**config.mk**
```make
export PLATFORM = ihp-sg13g2
export DESIGN_NAME = command_word_sequencer
export DESIGN_NICKNAME = d
export VERILOG_FILES = /design/src/rtl/command_word_sequencer_pkg.sv /design/src/rtl/write_event_detector.sv /design/src/rtl/command_word_sequencer.sv
export SDC_FILE = /design/constraint.sdc
export NUM_CORES = 1
export LEC_CHECK = 0
export BUFFER_PORTS_ARGS = -buffer_cell sg13g2_buf_4
export CAP_MARGIN = 20
export CORE_MARGIN = 17
export CORE_UTILIZATION = 49
export CTS_CLUSTER_DIAMETER = 150
export DETAILED_ROUTE_END_ITERATION = 10
export GPL_ROUTABILITY_DRIVEN = 0
export PLACE_DENSITY = 0.77
export SYNTH_ARGS = -nofsm -noshare
export SYNTH_HDL_FRONTEND = slang
export SYNTH_HIERARCHICAL = 1
export SYNTH_SLANG_ARGS = --single-unit
```
**constraint.sdc**
```tcl
create_clock -name clock -period 0.8 [get_ports clock]
set_input_delay 0.08 -clock clock [delete_from_list [all_inputs] [get_ports clock]]
set_output_delay 0.08 -clock clock [all_outputs]
set_load 0.01 [all_outputs]
```
**src/rtl/command_word_sequencer_pkg.sv**
```systemverilog
// Shared types and bit positions for the command word sequencer.
// Decodes the A0 select and the ICW/OCW flag bits of a CPU write.
package command_word_sequencer_pkg;

  typedef enum logic [2:0] {
    StUninit,
    StWaitIcw2,
    StWaitIcw3,
    StWaitIcw4,
    StReady
  } seq_state_e;

  // A0 value that selects the command (ICW1/OCW2/OCW3) register
  localparam logic AddrCommand = 1'b0;

  localparam int unsigned BitIcw1Flag = 4;
  localparam int unsigned BitOcw3Flag = 3;
  localparam int unsigned BitSngl     = 1;
  localparam int unsigned BitIc4      = 0;

  localparam int unsigned NumStrobes = 7;
  localparam int unsigned StbIcw1    = 6;
  localparam int unsigned StbIcw2    = 5;
  localparam int unsigned StbIcw3    = 4;
  localparam int unsigned StbIcw4    = 3;
  localparam int unsigned StbOcw1    = 2;
  localparam int unsigned StbOcw2    = 1;
  localparam int unsigned StbOcw3    = 0;

endpackage

```
**src/rtl/write_event_detector.sv**
```systemverilog
// Captures selected CPU writes and flags the first cycle after the strobe
// is released, presenting the last captured address and data.
module write_event_detector (
  input  logic       clock,
  input  logic       reset_n,
  input  logic       chip_select_n,
  input  logic       write_enable_n,
  input  logic       address,
  input  logic [7:0] data_bus_in,
  output logic       write_event,
  output logic       captured_address,
  output logic [7:0] captured_data
);

  logic       pending_q;
  logic       address_q;
  logic [7:0] data_q;

  always_ff @(posedge clock) begin
    if (!reset_n) begin
      pending_q <= 1'b0;
      address_q <= 1'b0;
      data_q    <= 8'h00;
    end else if (!chip_select_n && !write_enable_n) begin
      pending_q <= 1'b1;
      address_q <= address;
      data_q    <= data_bus_in;
    end else if (write_enable_n) begin
      pending_q <= 1'b0;
    end
  end

  // Chip select is irrelevant once the strobe has been released
  assign write_event      = pending_q & write_enable_n;
  assign captured_address = address_q;
  assign captured_data    = data_q;

endmodule

```
**src/rtl/command_word_sequencer.sv**
```systemverilog
// Decodes completed CPU writes into ICW1-4 / OCW1-3 one-cycle strobes and
// tracks the initialization sequence.
module command_word_sequencer
  import command_word_sequencer_pkg::*;
(
  input  logic       clock,
  input  logic       reset_n,
  input  logic       chip_select_n,
  input  logic       write_enable_n,
  input  logic       address,
  input  logic [7:0] data_bus_in,
  output logic [7:0] internal_data_bus,
  output logic       write_initial_command_word_1,
  output logic       write_initial_command_word_2,
  output logic       write_initial_command_word_3,
  output logic       write_initial_command_word_4,
  output logic       write_operation_control_word_1_registers,
  output logic       write_operation_control_word_2,
  output logic       write_operation_control_word_3,
  output logic       in_initialization,
  output logic       cascade_mode,
  output logic       icw4_required
);

  logic       write_event;
  logic       captured_address;
  logic [7:0] captured_data;

  seq_state_e            state_q, state_d;
  logic [NumStrobes-1:0] strobe_q, strobe_d;
  logic [7:0]            bus_q, bus_d;
  logic                  cascade_q, cascade_d;
  logic                  icw4_q, icw4_d;

  write_event_detector u_write_event_detector (
    .clock            (clock),
    .reset_n          (reset_n),
    .chip_select_n    (chip_select_n),
    .write_enable_n   (write_enable_n),
    .address          (address),
    .data_bus_in      (data_bus_in),
    .write_event      (write_event),
    .captured_address (captured_address),
    .captured_data    (captured_data)
  );

  always_ff @(posedge clock) begin
    if (!reset_n) begin
      state_q   <= StUninit;
      strobe_q  <= '0;
      bus_q     <= 8'h00;
      cascade_q <= 1'b0;
      icw4_q    <= 1'b0;
    end else begin
      state_q   <= state_d;
      strobe_q  <= strobe_d;
      bus_q     <= bus_d;
      cascade_q <= cascade_d;
      icw4_q    <= icw4_d;
    end
  end

  always_comb begin
    state_d   = state_q;
    strobe_d  = '0;
    bus_d     = bus_q;
    cascade_d = cascade_q;
    icw4_d    = icw4_q;
    if (write_event) begin
      bus_d = captured_data;
      // ICW1 restarts the sequence from any state
      if (captured_address == AddrCommand && captured_data[BitIcw1Flag]) begin
        strobe_d[StbIcw1] = 1'b1;
        cascade_d         = ~captured_data[BitSngl];
        icw4_d            = captured_data[BitIc4];
        state_d           = StWaitIcw2;
      end else begin
        case (state_q)
          StWaitIcw2: begin
            if (captured_address != AddrCommand) begin
              strobe_d[StbIcw2] = 1'b1;
              if (cascade_q)   state_d = StWaitIcw3;
              else if (icw4_q) state_d = StWaitIcw4;
              else             state_d = StReady;
            end
          end
          StWaitIcw3: begin
            if (captured_address != AddrCommand) begin
              strobe_d[StbIcw3] = 1'b1;
              state_d           = icw4_q ? StWaitIcw4 : StReady;
            end
          end
          StWaitIcw4: begin
            if (captured_address != AddrCommand) begin
              strobe_d[StbIcw4] = 1'b1;
              state_d           = StReady;
            end
          end
          StReady: begin
            if (captured_address != AddrCommand) strobe_d[StbOcw1] = 1'b1;
            else if (captured_data[BitOcw3Flag]) strobe_d[StbOcw3] = 1'b1;
            else                                 strobe_d[StbOcw2] = 1'b1;
          end
          default: ;
        endcase
      end
    end
  end

  assign internal_data_bus                        = bus_q;
  assign write_initial_command_word_1             = strobe_q[StbIcw1];
  assign write_initial_command_word_2             = strobe_q[StbIcw2];
  assign write_initial_command_word_3             = strobe_q[StbIcw3];
  assign write_initial_command_word_4             = strobe_q[StbIcw4];
  assign write_operation_control_word_1_registers = strobe_q[StbOcw1];
  assign write_operation_control_word_2           = strobe_q[StbOcw2];
  assign write_operation_control_word_3           = strobe_q[StbOcw3];
  assign in_initialization = (state_q == StWaitIcw2) || (state_q == StWaitIcw3) ||
                             (state_q == StWaitIcw4);
  assign cascade_mode      = cascade_q;
  assign icw4_required     = icw4_q;

endmodule

```
==> out/summary.md, run 1 <==
The worst min-delay path class was in2reg. The top cell type by area accounts for 56.6% of the synthesized area. For the number of max-fanout violations in the final report, the log shows 0.

For the worst setup margin, the log shows -0.0640 ns. The slowest stage of the critical path is the sg13g2_dfrbpq_1 cell. For the final database, setup skew stands at 0.00614 ns. The die is 107 um wide.

The number of search-and-repair iterations in the first detailed-routing pass was 4. Synthesis produced 140 cells. The largest single stage delay on the critical path is 0.18 ns. The tools report the number of hold-slack violations in the final timing report as 0. Setup repair after global routing could not meet its margin everywhere. Buffers placed on the I/O ports in this run total 30. Entering global routing, the biggest net connects 9 pins. In this run switching power makes up 14.4% of total power. The worst setup path is captured at a flip-flop. The signal on the critical path passes through and2_2, nor2b_2, buf_1, nand3_1, nor3_1. Combinational cells account for 5.4% of the total power. The root buffer cell chosen for the clock tree is sg13g2_buf_4.

The most used flip-flop cell after synthesis is sg13g2_dfrbpq_1. The sequential cells in the finished layout cover a total of 1480 um^2. The clock network is responsible for 25.5% of the overall power. The final reports fail on setup timing. For the finished layout, the period the worst path requires is 0.864 ns.

The net count of the finished layout is 244. The wire length of the first global-routing pass came out at 7.03 mm. After layout, the design draws a total of 3.00 mW. The core region is 4930 um^2.

The run gives 68 as the iteration-0 DRC count of the detailed router. The number of nets with antenna violations after detailed routing is 0. The number of remaining DRC errors came out at 0. Sorting the synthesized cells by area gives the leading types as sg13g2_dfrbpq_1, sg13g2_mux2_1, sg13g2_and2_1. The clock input transition at the sequential cells of the worst setup and hold paths is 0.03 ns, and the synthesis-stage register bit count is 30. For this configuration, the core starts out at a cell density of 52.7%.

After filler insertion, the fill cell instance count of the layout stands at 248. The later-pin clock latency in the skew report came out at 0.22 ns. Dividing the detail-routed wire length by the instance count gives 19.2 um. For this design the top-level I/O count stands at 31. The cell row count is 18, and the max-capacitance violation count is 0. Per report_power, the sequential group accounts for 69.1% of the total.

Final cell count without fillers: 231. The worst setup path is launched from a flip-flop. Yosys printed 4 warnings.

The largest driver fanout on the critical path works out to 4. Final non-filler cell area: 3530 um^2. CTS built an H-tree with a depth of 3. Wire segments on Metal4 add up to 255 um in the final route.

The tools report the amount of wire on Metal3 after detailed routing as 1.87 mm. The via count of the first global-routing pass was 1,208. Detailed placement finished with a half-perimeter wire length of 3.39 mm.

The maximum clock path buffer count came out at 2. The repair_antennas step left the layout with diodes totalling 0. Power density over cell area: 851 nW/um^2. Using the TritonRoute via totals, the vias-per-cell ratio works out to 4.99.

Counting distinct cell types in the post-synthesis netlist gives 24. The endpoint required time on the critical path was 0.88 ns. The total global routing overflow came out at 0. The cell type contributing the most total cell area after synthesis is sg13g2_dfrbpq_1. The tools report the power spent charging and discharging nets as 0.432 mW.

The sequential area share after synthesis was 56.6%; the post-placement cell count was 213. The final layout contains routed wiring with a total length of 4.43 mm. The run gives 107 nW as the static leakage. The number of well taps was 0; the ratio of cells with drive above 1 in the final layout was 24.7%.

The Metal2 wire length is 2.31 mm, and the post-route core utilization is 71.6%. The highest metal layer with signal wires is Metal4. The area of the multi-input gates is 953 um^2. TritonCTS built the clock tree.

The signal arrival time at the worst endpoint came out at 0.95 ns. The sink count of the clock tree was 30; the transition at the pin with the smallest max-transition slack was 0.158 ns. Summing all placed instances gives a cell area of 3260 um^2. Static timing analysis puts the maximum clock frequency at 1160 MHz.

From synthesis to final layout, the design area changed by 35.9%. The count of final max-slew check failures was 0; the die boundary height was 107 um. Clock tree synthesis inserted a total of 9 buffers. The number of buffer and inverter stages on the critical path was 1; the share of the cycle needed by the critical path after routing was 108%. The detailed router placed 1,152 vias in this run. The gate family responsible for the most delay along the worst path is simple AND/OR/NAND/NOR gates. The logs give 0.00949 V for the maximum VDD drop and 5.83% for the total track usage. Setup violations remaining at the end of the flow were counted as 7. For the relative slew slack, the log shows 93.7%. The top cell types in the final layout, fill and taps aside, are sg13g2_buf_4, sg13g2_tiehi, sg13g2_dfrbpq_1, sg13g2_and2_1, sg13g2_buf_1.

After synthesis, the mean cell area works out to 18.6 um^2. By startpoint and endpoint, the worst setup path is classified as reg2reg. Leaving out fill and tap cells, the most frequent cell in the layout is sg13g2_buf_4. The floorplan step defined a die boundary enclosing 11,400 um^2.

The initial antenna violation count was 0; the total internal power was 2.57 mW. In this run the cell area of the synthesized design comes to 2600 um^2. The flow ran to the end, but the final reports show violations.
tightest hold or removal path, delay by kind of cell:
family          cells  cell delay (ns)
simple gates        1             0.04
compound gates      1             0.03
buf+inv             1             0.08
repair_timing:
action	4_1_cts	5_1_grt
pin swaps	5	9
endpoints found under the hold margin	0	1
gates resized for setup	9	6
cloned	0	0
setup buffers	3	3
hold buffers	0	1
endpoints found under the setup margin	13	17
power groups by stage:
stage                     Clock (mW)  Sequential (mW)  Combinational, mW
after global routing           0.850             2.08              0.179
after detailed placement           0             2.10              0.149
after global placement             0             2.10              0.144
after floorplan                    0             2.09              0.109
after CTS                      0.780             2.08              0.152
final                          0.765             2.08              0.161
worst paths after layout:
check                                                       startpoint                                             to  slack [ns]  cells after the start
setup / recovery         u_write_event_detector/pending_q$_SDFFE_PN0P_                         strobe_q[5]$_SDFF_PP0_       -0.06                      5
hold / removal                                                 reset_n  u_write_event_detector/pending_q$_SDFFE_PN0P_        0.04                      3
setup reg to reg         u_write_event_detector/pending_q$_SDFFE_PN0P_                         strobe_q[5]$_SDFF_PP0_       -0.06                      5
hold reg to reg   u_write_event_detector/captured_data[3]$_SDFFE_PN0P_                         strobe_q[1]$_SDFF_PP0_        0.27                      1
Yosys cell counts (all sizes together), types with 2 or more instances:
| cell type | n |
|---|---|
| dfrbpq | 30 |
| and2 | 21 |
| nand2 | 18 |
| a21oi | 11 |
| mux2 | 11 |
| nor2 | 10 |
| inv | 7 |
| buf | 6 |
| nand3 | 4 |
| nor2b | 4 |
| nor3 | 4 |
| nand2b | 3 |
| a22oi | 2 |
| o21ai | 2 |
| tiehi | 2 |
cell families after synthesis:
logic type,after synthesis,synth area share (%)
AND/OR/NAND/NOR,68,22.3
buffers and inverters,13,6.98
other,2,0.559
flip-flops,30,56.6
multiplexers,11,7.68
AO/OA/AOI/OAI,16,5.93
layout make-up:
cell class | instances | area share (%)
clock inverters | 2 | 0.308
multi-input cells | 95 | 27.0
flip-flops and latches | 30 | 41.8
repair buffers | 58 | 19.9
tie cells | 30 | 6.17
inverters | 7 | 1.13
clock buffers | 9 | 3.70
state kept, by name, indices dropped and copies added, names as in the netlist:
name / flops
state_q: 3
internal_data_bus: 8
u_write_event_detector/pending_q: 1
u_write_event_detector/captured_address: 1
icw4_required: 1
strobe_q: 7
u_write_event_detector/captured_data: 8
cascade_mode: 1
metrics by stage:
stage | worst slack, ns | setup TNS [ns] | hold slack [ns]
after floorplan | 0.000195 | 0 | 0.155
after global placement | 0.00824 | 0 | 0.237
after detailed placement | -0.0435 | -0.0979 | 0.239
after CTS | -0.0250 | -0.0797 | 0.0102
after global routing | -0.127 | -1.09 | 0.0335
final | -0.0640 | -0.219 | 0.0391
metal layers:
metal,vias to the layer above,GRT usage [%]
Metal3,41,8.70
Metal5,-,0
Metal4,0,0.428
Metal2,479,15.0
Metal1,632,-
Power figures use the tool's default switching activity.
==> inputs of run 2 (changes only) <==
CELL_PAD_IN_SITES_DETAIL_PLACEMENT = 1   (was not set)
CELL_PAD_IN_SITES_GLOBAL_PLACEMENT = 1   (was not set)
CORE_ASPECT_RATIO = 0.6   (was not set)
CORE_UTILIZATION = 39   (was 49)
PLACE_DENSITY = not set   (was 0.77)
PLACE_DENSITY_LB_ADDON = 0.1   (was not set)
==> run 2 against run 1 <==
The run still ends with setup timing unresolved. Global-route usage down 0.063 points. Largest power group unchanged. Clock-buffer cell count stayed put. Total power grew 0.96%. Highest routed layer unchanged. Fmax is 0.53% higher. Die area rose by 19%. Sequential share of layout area fell by 0.99 points. Setup slack improved by 0.0046 ns. Via count grew 1.7%. Routed wire length grew 17%. Clock skew shrank 0.0034 ns.
==> out/summary.md, run 2 (synthesis gave the netlist of run 1 again) <==
The run finished, with violations left. The final reports fail on setup timing. The layout-stage area growth over the synthesis result was 39.2%; the via count of the first global-routing pass was 1,321 (+9.4%). The run gives 0 (unchanged) as the diode insertion count for antenna repair. The run gives 0 (unchanged) as the number of hold-slack violations in the final timing report.

The shortest period the worst path allows came out at 0.859 ns (-0.00460 ns). The hold-critical path depth is 3 (unchanged). Net count reported at finish: 246 (+0.82%).

The startpoint of the most critical hold path was write_enable_n. The tools report the sink count of the clock tree as 30 (unchanged). The top-level port count came out at 31 (unchanged). The number of remaining DRC errors came out at 0 (unchanged). Maximum number of pins on one net before global-route repair: 9 (unchanged). The path with the worst hold slack has its endpoint at u_write_event_detector/pending_q$_SDFFE_PN0P_. The worst setup path category was reg2reg. The kind of start point of the critical path is a flip-flop. The port buffer count was 30 (unchanged); the number of well taps was 0 (unchanged). Setup repair after global routing could not meet its margin everywhere.

The tools report the static leakage as 171 nW (+59%). The total via count after detailed routing was 1,172 (+1.7%). In this run the critical register-to-register path is launched from u_write_event_detector/pending_q$_SDFFE_PN0P_. The endpoint class of the critical path was a flip-flop. The tools report the final wirelength as 5.17 mm (+17%). The via-per-instance ratio was 5.03 (+0.86%); the share of the cycle needed by the critical path after routing was 107% (-0.57 points). The worst setup margin came out at -0.0594 ns (+0.00460 ns). Endpoint required time on the critical path: 0.90 ns (+0.02 ns). The maximum clock path buffer count was 2 (unchanged); the power density over cell area was 839 nW/um^2 (-1.4%).

The number of max-fanout violations in the final report was 0 (unchanged); the final cell count without fillers was 233 (+0.87%). Max-capacitance violation count: 0 (unchanged). The fill cell total of the finished layout came out at 414 (+67%). The endpoint identified for the worst register-to-register timing path is state_q[2]$_SDFFE_PN0P_.

Maximum VDD drop: 0.00900 V (-5.2%). For the post-placement cell count, the log shows 213 (unchanged). The tools report the setup slack of the most critical reg-to-reg path as -0.06 ns (about the same). The total die area is 13,600 um^2 (+19%). The tools report the fmax as 1160 MHz (+0.53%). For the relative slew slack, the log shows 93.5% (-0.22 points). Die boundary height: 97.2 um (-9.0%).

TritonCTS built the clock tree. The depth of the worst register-to-register path is 5 (unchanged), and the largest driver fanout on the critical path is 4 (unchanged). Most common library cell in the layout ignoring fill and taps: sg13g2_buf_4. The cell row count was 16 (-2); the number of nets with antenna violations after detailed routing was 0 (unchanged). Transition at the pin with the smallest max-transition slack: 0.164 ns (+0.00545 ns).

The per-cell routed wire length came out at 22.2 um (+16%). The total track usage came out at 5.77% (-0.063 points). The later-pin clock latency in the skew report is 0.22 ns (about the same). The total clock buffers created by CTS is 9 (unchanged), and the HPWL reported at the end of detailed placement is 3.94 mm (+16%). The number of levels in the clock H-tree is 3 (unchanged), and the final-report setup violation count is 6 (-1). The core area was 6330 um^2 (+28%). The iteration-0 DRC count of the detailed router is 52 (-24%).

The library cells used most frequently in the layout, excluding fill and tap cells, are sg13g2_buf_4, sg13g2_tiehi, sg13g2_dfrbpq_1, sg13g2_and2_1. The initial standard-cell utilization of the core is 41.1% (-12 points), and the floorplan die width is 139 um (+30%). The clock skew after layout is 0.00276 ns (-0.00339 ns), and the pre-CTS worst setup slack is -0.0753 ns (-0.0318 ns). The number of search-and-repair iterations in the first detailed-routing pass is 4 (unchanged). The total global routing overflow is 0 (unchanged), and the clock input transition at the sequential cells of the worst setup and hold paths is 0.04 ns (about the same). For the wire length of the first global-routing pass, the log shows 8.32 mm (+18%). Ratio of cells with drive above 1 in the final layout: 27.9% (+3.2 points). For the minimum hold slack, the log shows 0.0578 ns (+0.0187 ns). The tools report the initial antenna violation count as 0 (unchanged). The power consumption was 3.03 mW (+0.96%).

The logs give 0 (unchanged) for the count of final max-slew check failures and 0.96 ns (about the same) for the signal arrival time at the worst endpoint. Worst min-delay path class: in2reg. The tools report the setup TNS after final layout as -0.211 ns (+0.00808 ns). The root buffer cell is sg13g2_buf_4.
run 2: cell count changes in the layout (fill, tap and decap cells not counted), moves of 2 or more:
cell           change
sg13g2_buf_1       -2
sg13g2_buf_4       +2
sg13g2_buf_8       +2
sg13g2_nor2_1      -2
sg13g2_nor2_2      +2
sg13g2_nor3_1      -2
sg13g2_nor3_2      +2
run 2: timing repair:
action	in CTS	in global routing
gates resized for setup	8	11
setup endpoints to repair	16	20
pin swaps	8	7
setup buffers	2	6
hold buffers	0	1
hold endpoints to repair	0	1
run 2: worst max-delay path by stage:
stage	startpoint	to	slack, ns	cells after the start
5_1_grt	u_write_event_detector/pending_q$_SDFFE_PN0P_	state_q[2]$_SDFFE_PN0P_	-0.14	5
6_report	u_write_event_detector/pending_q$_SDFFE_PN0P_	state_q[2]$_SDFFE_PN0P_	-0.06	5
4_1_cts	u_write_event_detector/pending_q$_SDFFE_PN0P_	state_q[2]$_SDFFE_PN0P_	-0.06	5
3_3_place_gp	u_write_event_detector/pending_q$_SDFFE_PN0P_	strobe_q[3]$_SDFF_PP0_	-0.01	4
2_1_floorplan	u_write_event_detector/pending_q$_SDFFE_PN0P_	icw4_required$_SDFFE_PN0P_	0.0002	4
3_5_place_dp	u_write_event_detector/pending_q$_SDFFE_PN0P_	state_q[2]$_SDFFE_PN0P_	-0.08	5
run 2: final cells by class:
| cell class | count | area (um^2) | area share, % |
|---|---|---|---|
| clock buffers | 9 | 131 | 3.61 |
| multi-input cells | 95 | 976 | 27.0 |
| inverters | 7 | 39.9 | 1.10 |
| repair buffers | 60 | 766 | 21.2 |
| clock inverters | 2 | 10.9 | 0.301 |
| flip-flops and latches | 30 | 1480 | 40.8 |
| tie cells | 30 | 218 | 6.02 |
run 2: power by group:
group	switching (mW)	internal, mW
Combinational	0.0791	0.104
Clock	0.353	0.417
Sequential	0.0142	2.06
Total	0.447	2.59
run 2: metal layers:
| layer | wire length, um | global-route usage (%) | share of wire (%) |
|---|---|---|---|
| Metal4 | 45 | 0 | 0.87 |
| Metal3 | 2390 | 9.42 | 46 |
| Metal5 | 0 | 0 | 0 |
| Metal2 | 2740 | 14.3 | 53 |
run 2: per-stage QoR:
step | utilization, % | instance area, um^2
global placement | 52.2 | 3310
global route | 57.1 | 3620
finish | 57.1 | 3620
detailed placement | 52.2 | 3310
CTS | 55.4 | 3510
floorplan | - | 2810
run 2: critical path, cell delays in order, from the launching register on:
cell             delay (ns)
sg13g2_dfrbpq_1        0.18
sg13g2_and2_2          0.11
sg13g2_nor2b_2         0.14
sg13g2_nand3_1         0.09
sg13g2_o21ai_1         0.12
sg13g2_and2_1          0.11
==> inputs of run 3 (changes only) <==
CELL_PAD_IN_SITES_DETAIL_PLACEMENT = 0   (was 1)
CELL_PAD_IN_SITES_GLOBAL_PLACEMENT = 2   (was 1)
CORE_UTILIZATION = 37   (was 39)
clock period = 0.9 ns   (was 0.8 ns; I/O delays follow)
==> run 3 against run 2 <==
The flow now finishes without violations. Sequential share of layout area rose by 2.4 points. Critical path depth did not move. Combinational power fell by 27%. Non-clock buffer count fell by 15. Clock skew rose by 0.0013 ns. Via count fell by 7.3%. Register-to-register slack improved by 0.10 ns. First-iteration DRC count rose by 3.8%. Largest cell class unchanged.
==> out/summary.md, run 3 (synthesis gave the netlist of run 1 again) <==
The shortest period the worst path allows was 0.860 ns (+0.000364 ns); the sink count of the clock tree was 30 (unchanged). Total global routing overflow: 0 (unchanged). By startpoint and endpoint, the worst setup path is classified as reg2reg.

The diode insertion count for antenna repair is 0 (unchanged). The hold-critical path depth was 2 (-1). The HPWL reported at the end of detailed placement is 3.51 mm (-11%), and the core area is 6500 um^2 (+2.8%). The share of the cycle needed by the critical path after routing is 95.5% (-12 points). The number of search-and-repair iterations in the first detailed-routing pass is 4 (unchanged), and the wire length of the first global-routing pass is 7.49 mm (-10%). Number of levels in the clock H-tree: 3 (unchanged).

The iteration-0 DRC count of the detailed router is 54 (+3.8%). The run gives 231 (-6.1%) as the net count reported at finish. Die boundary height: 98.9 um (+1.7%). The flow ran to the end, and the final reports show no timing, DRC or antenna violations. Post-route core utilization: 52.4% (-4.8 points).

In the layout the commonest cells are sg13g2_buf_4, sg13g2_dfrbpq_1, sg13g2_tiehi, sg13g2_and2_1, sg13g2_nand2_1. For the maximum VDD drop, the log shows 0.00442 V (-51%). The endpoint required time on the critical path is 1.01 ns (+0.11 ns). Kind of start point of the critical path: a flip-flop. The logs give 2.36 mm (-1.2%) for the amount of wire on Metal3 after detailed routing and 3210 um^2 (-3.0%) for the total placed instance area.

TritonCTS built the clock tree. The tools report the top-level port count as 31 (unchanged). The layout-stage area growth over the synthesis result is 31.1%. Setup repair after global routing could not meet its margin everywhere. The static leakage was 210 nW (+23%). The floorplan die width works out to 142 um (+2.0%). The initial antenna violation count came out at 0 (unchanged).

The total via count after detailed routing was 1,086 (-7.3%). The number of remaining DRC errors is 0 (unchanged). The minimum hold slack is 0.0219 ns (-0.0358 ns).

Most common library cell in the layout ignoring fill and taps: sg13g2_buf_4. The logs give 40.0% (-1.1 points) for the initial standard-cell utilization of the core and 3410 um^2 (-5.8%) for the final non-filler cell area. The tightest min-delay check is of the in2reg type. The via count of the first global-routing pass was 1,254 (-5.1%); the count of final max-slew check failures was 0 (unchanged).

The tools report the root buffer cell as sg13g2_buf_4. Number of nets with antenna violations after detailed routing: 0 (unchanged). The fmax is 1160 MHz (about the same), and the fraction of Metal3 tracks used by global routing is 9.50% (+0.082 points). The total clock buffers created by CTS came out at 9 (unchanged). The depth of the worst register-to-register path was 5 (unchanged); the total length of routed Metal4 wires was 33 um (-27%). The maximum number of pins on one net before global-route repair was 9 (unchanged); the total track usage was 5.02% (-0.75 points). The run gives 16 (unchanged) as the cell row count. The fill cell total of the finished layout was 382 (-7.7%).

Final-report setup violation count: 0 (-6). The total die area was 14,100 um^2 (+3.8%). The relative slew slack is 92.8% (-0.71 points). Clock input transition at the sequential cells of the worst setup and hold paths: 0.04 ns (about the same). The Metal2 wire length is 2.12 mm (-22%).

The Metal2 track demand over resource in global routing is 10.7% (-3.6 points). The number of hold-slack violations in the final timing report was 0 (unchanged); the max-capacitance violation count was 0 (unchanged). The Metal4 track demand over resource in global routing is 0% (unchanged), and the number of hold buffers added after CTS is 0 (unchanged). The ratio of cells with drive above 1 in the final layout is 24.8% (-3.1 points).

The logs give 0.00403 ns (+0.00127 ns) for the clock skew after layout and 2 (unchanged) for the maximum clock path buffer count. The port buffer count is 30 (unchanged), and the via-per-instance ratio is 4.98 (-0.96%). For the signal arrival time at the worst endpoint, the log shows 0.97 ns (about the same). The worst setup path is captured at a flip-flop. Number of well taps: 0 (unchanged). The run gives 0 ns (+0.211 ns) as the setup TNS after final layout. The largest driver fanout on the critical path works out to 4 (unchanged). The power density over cell area is 783 nW/um^2 (-6.6%), and the number of max-fanout violations in the final report is 0 (unchanged). The run gives 953 um^2 (-2.4%) as the area of the multi-input gates. The global routing's busiest layer was Metal2. The tools report the storage element area as 1470 um^2 (-0.37%). The per-cell routed wire length is 20.7 um (-6.6%), and the transition at the pin with the smallest max-transition slack is 0.181 ns (+0.0178 ns).

The later-pin clock latency in the skew report was 0.22 ns (about the same); the power consumption was 2.67 mW (-12%). The final wirelength is 4.51 mm (-13%).
run 3: changes by cell type in the layout (fill, tap and decap cells not counted), moves of 2 or more:
cell             change
sg13g2_buf_1        -11
sg13g2_dfrbpq_1      +3
sg13g2_buf_8         -4
sg13g2_dfrbpq_2      -3
sg13g2_nor2_1        +2
sg13g2_nor2_2        -2
run 3: repair_timing:
item,CTS,global route
setup buffers,0,1
pin swaps,0,3
setup endpoints to repair,6,7
gates resized for setup,4,9
run 3: area by class of cell:
type                       count  share of cell area [%]
clock inverter                 2                   0.320
sequential                    30                    43.2
clock buffer                   9                    3.84
inverter                       7                    1.17
multi-input combinational     95                    28.0
timing repair buffer          45                    17.2
tie                           30                    6.39
run 3: worst paths after layout:
kind / startpoint / to / slack, ns
worst max register to register: u_write_event_detector/pending_q$_SDFFE_PN0P_ / state_q[2]$_SDFFE_PN0P_ / 0.04
worst min register to register: u_write_event_detector/pending_q$_SDFFE_PN0P_ / u_write_event_detector/pending_q$_SDFFE_PN0P_ / 0.29
worst max-delay path: u_write_event_detector/pending_q$_SDFFE_PN0P_ / state_q[2]$_SDFFE_PN0P_ / 0.04
worst min-delay path: chip_select_n / u_write_event_detector/pending_q$_SDFFE_PN0P_ / 0.02
run 3: metrics by stage:
step / setup slack, ns / instances
2_1_floorplan: 0.0650 / 168
3_3_place_gp: 0.00786 / 206
3_5_place_dp: -0.0171 / 206
4_1_cts: 0.0153 / 217
5_1_grt: -0.0306 / 218
6_report: 0.0402 / 218
run 3: where the power goes:
part | switching (mW) | internal [mW] | total, mW
Sequential | 0.0128 | 1.83 | 1.85
Combinational | 0.0596 | 0.0740 | 0.134
Clock | 0.317 | 0.371 | 0.689
run 3: metal layers:
metal,share of wire (%),vias to the layer above
Metal5,0,-
Metal4,0.73,0
Metal3,52,10
Metal2,47,469
Metal1,-,607
run 3: critical path: stages, from the launching register on:
cell and delay [ns]:
sg13g2_dfrbpq_1 0.18, sg13g2_and2_2 0.12, sg13g2_nor2b_2 0.13, sg13g2_nand3_1 0.11
sg13g2_o21ai_1 0.10, sg13g2_and2_1 0.10
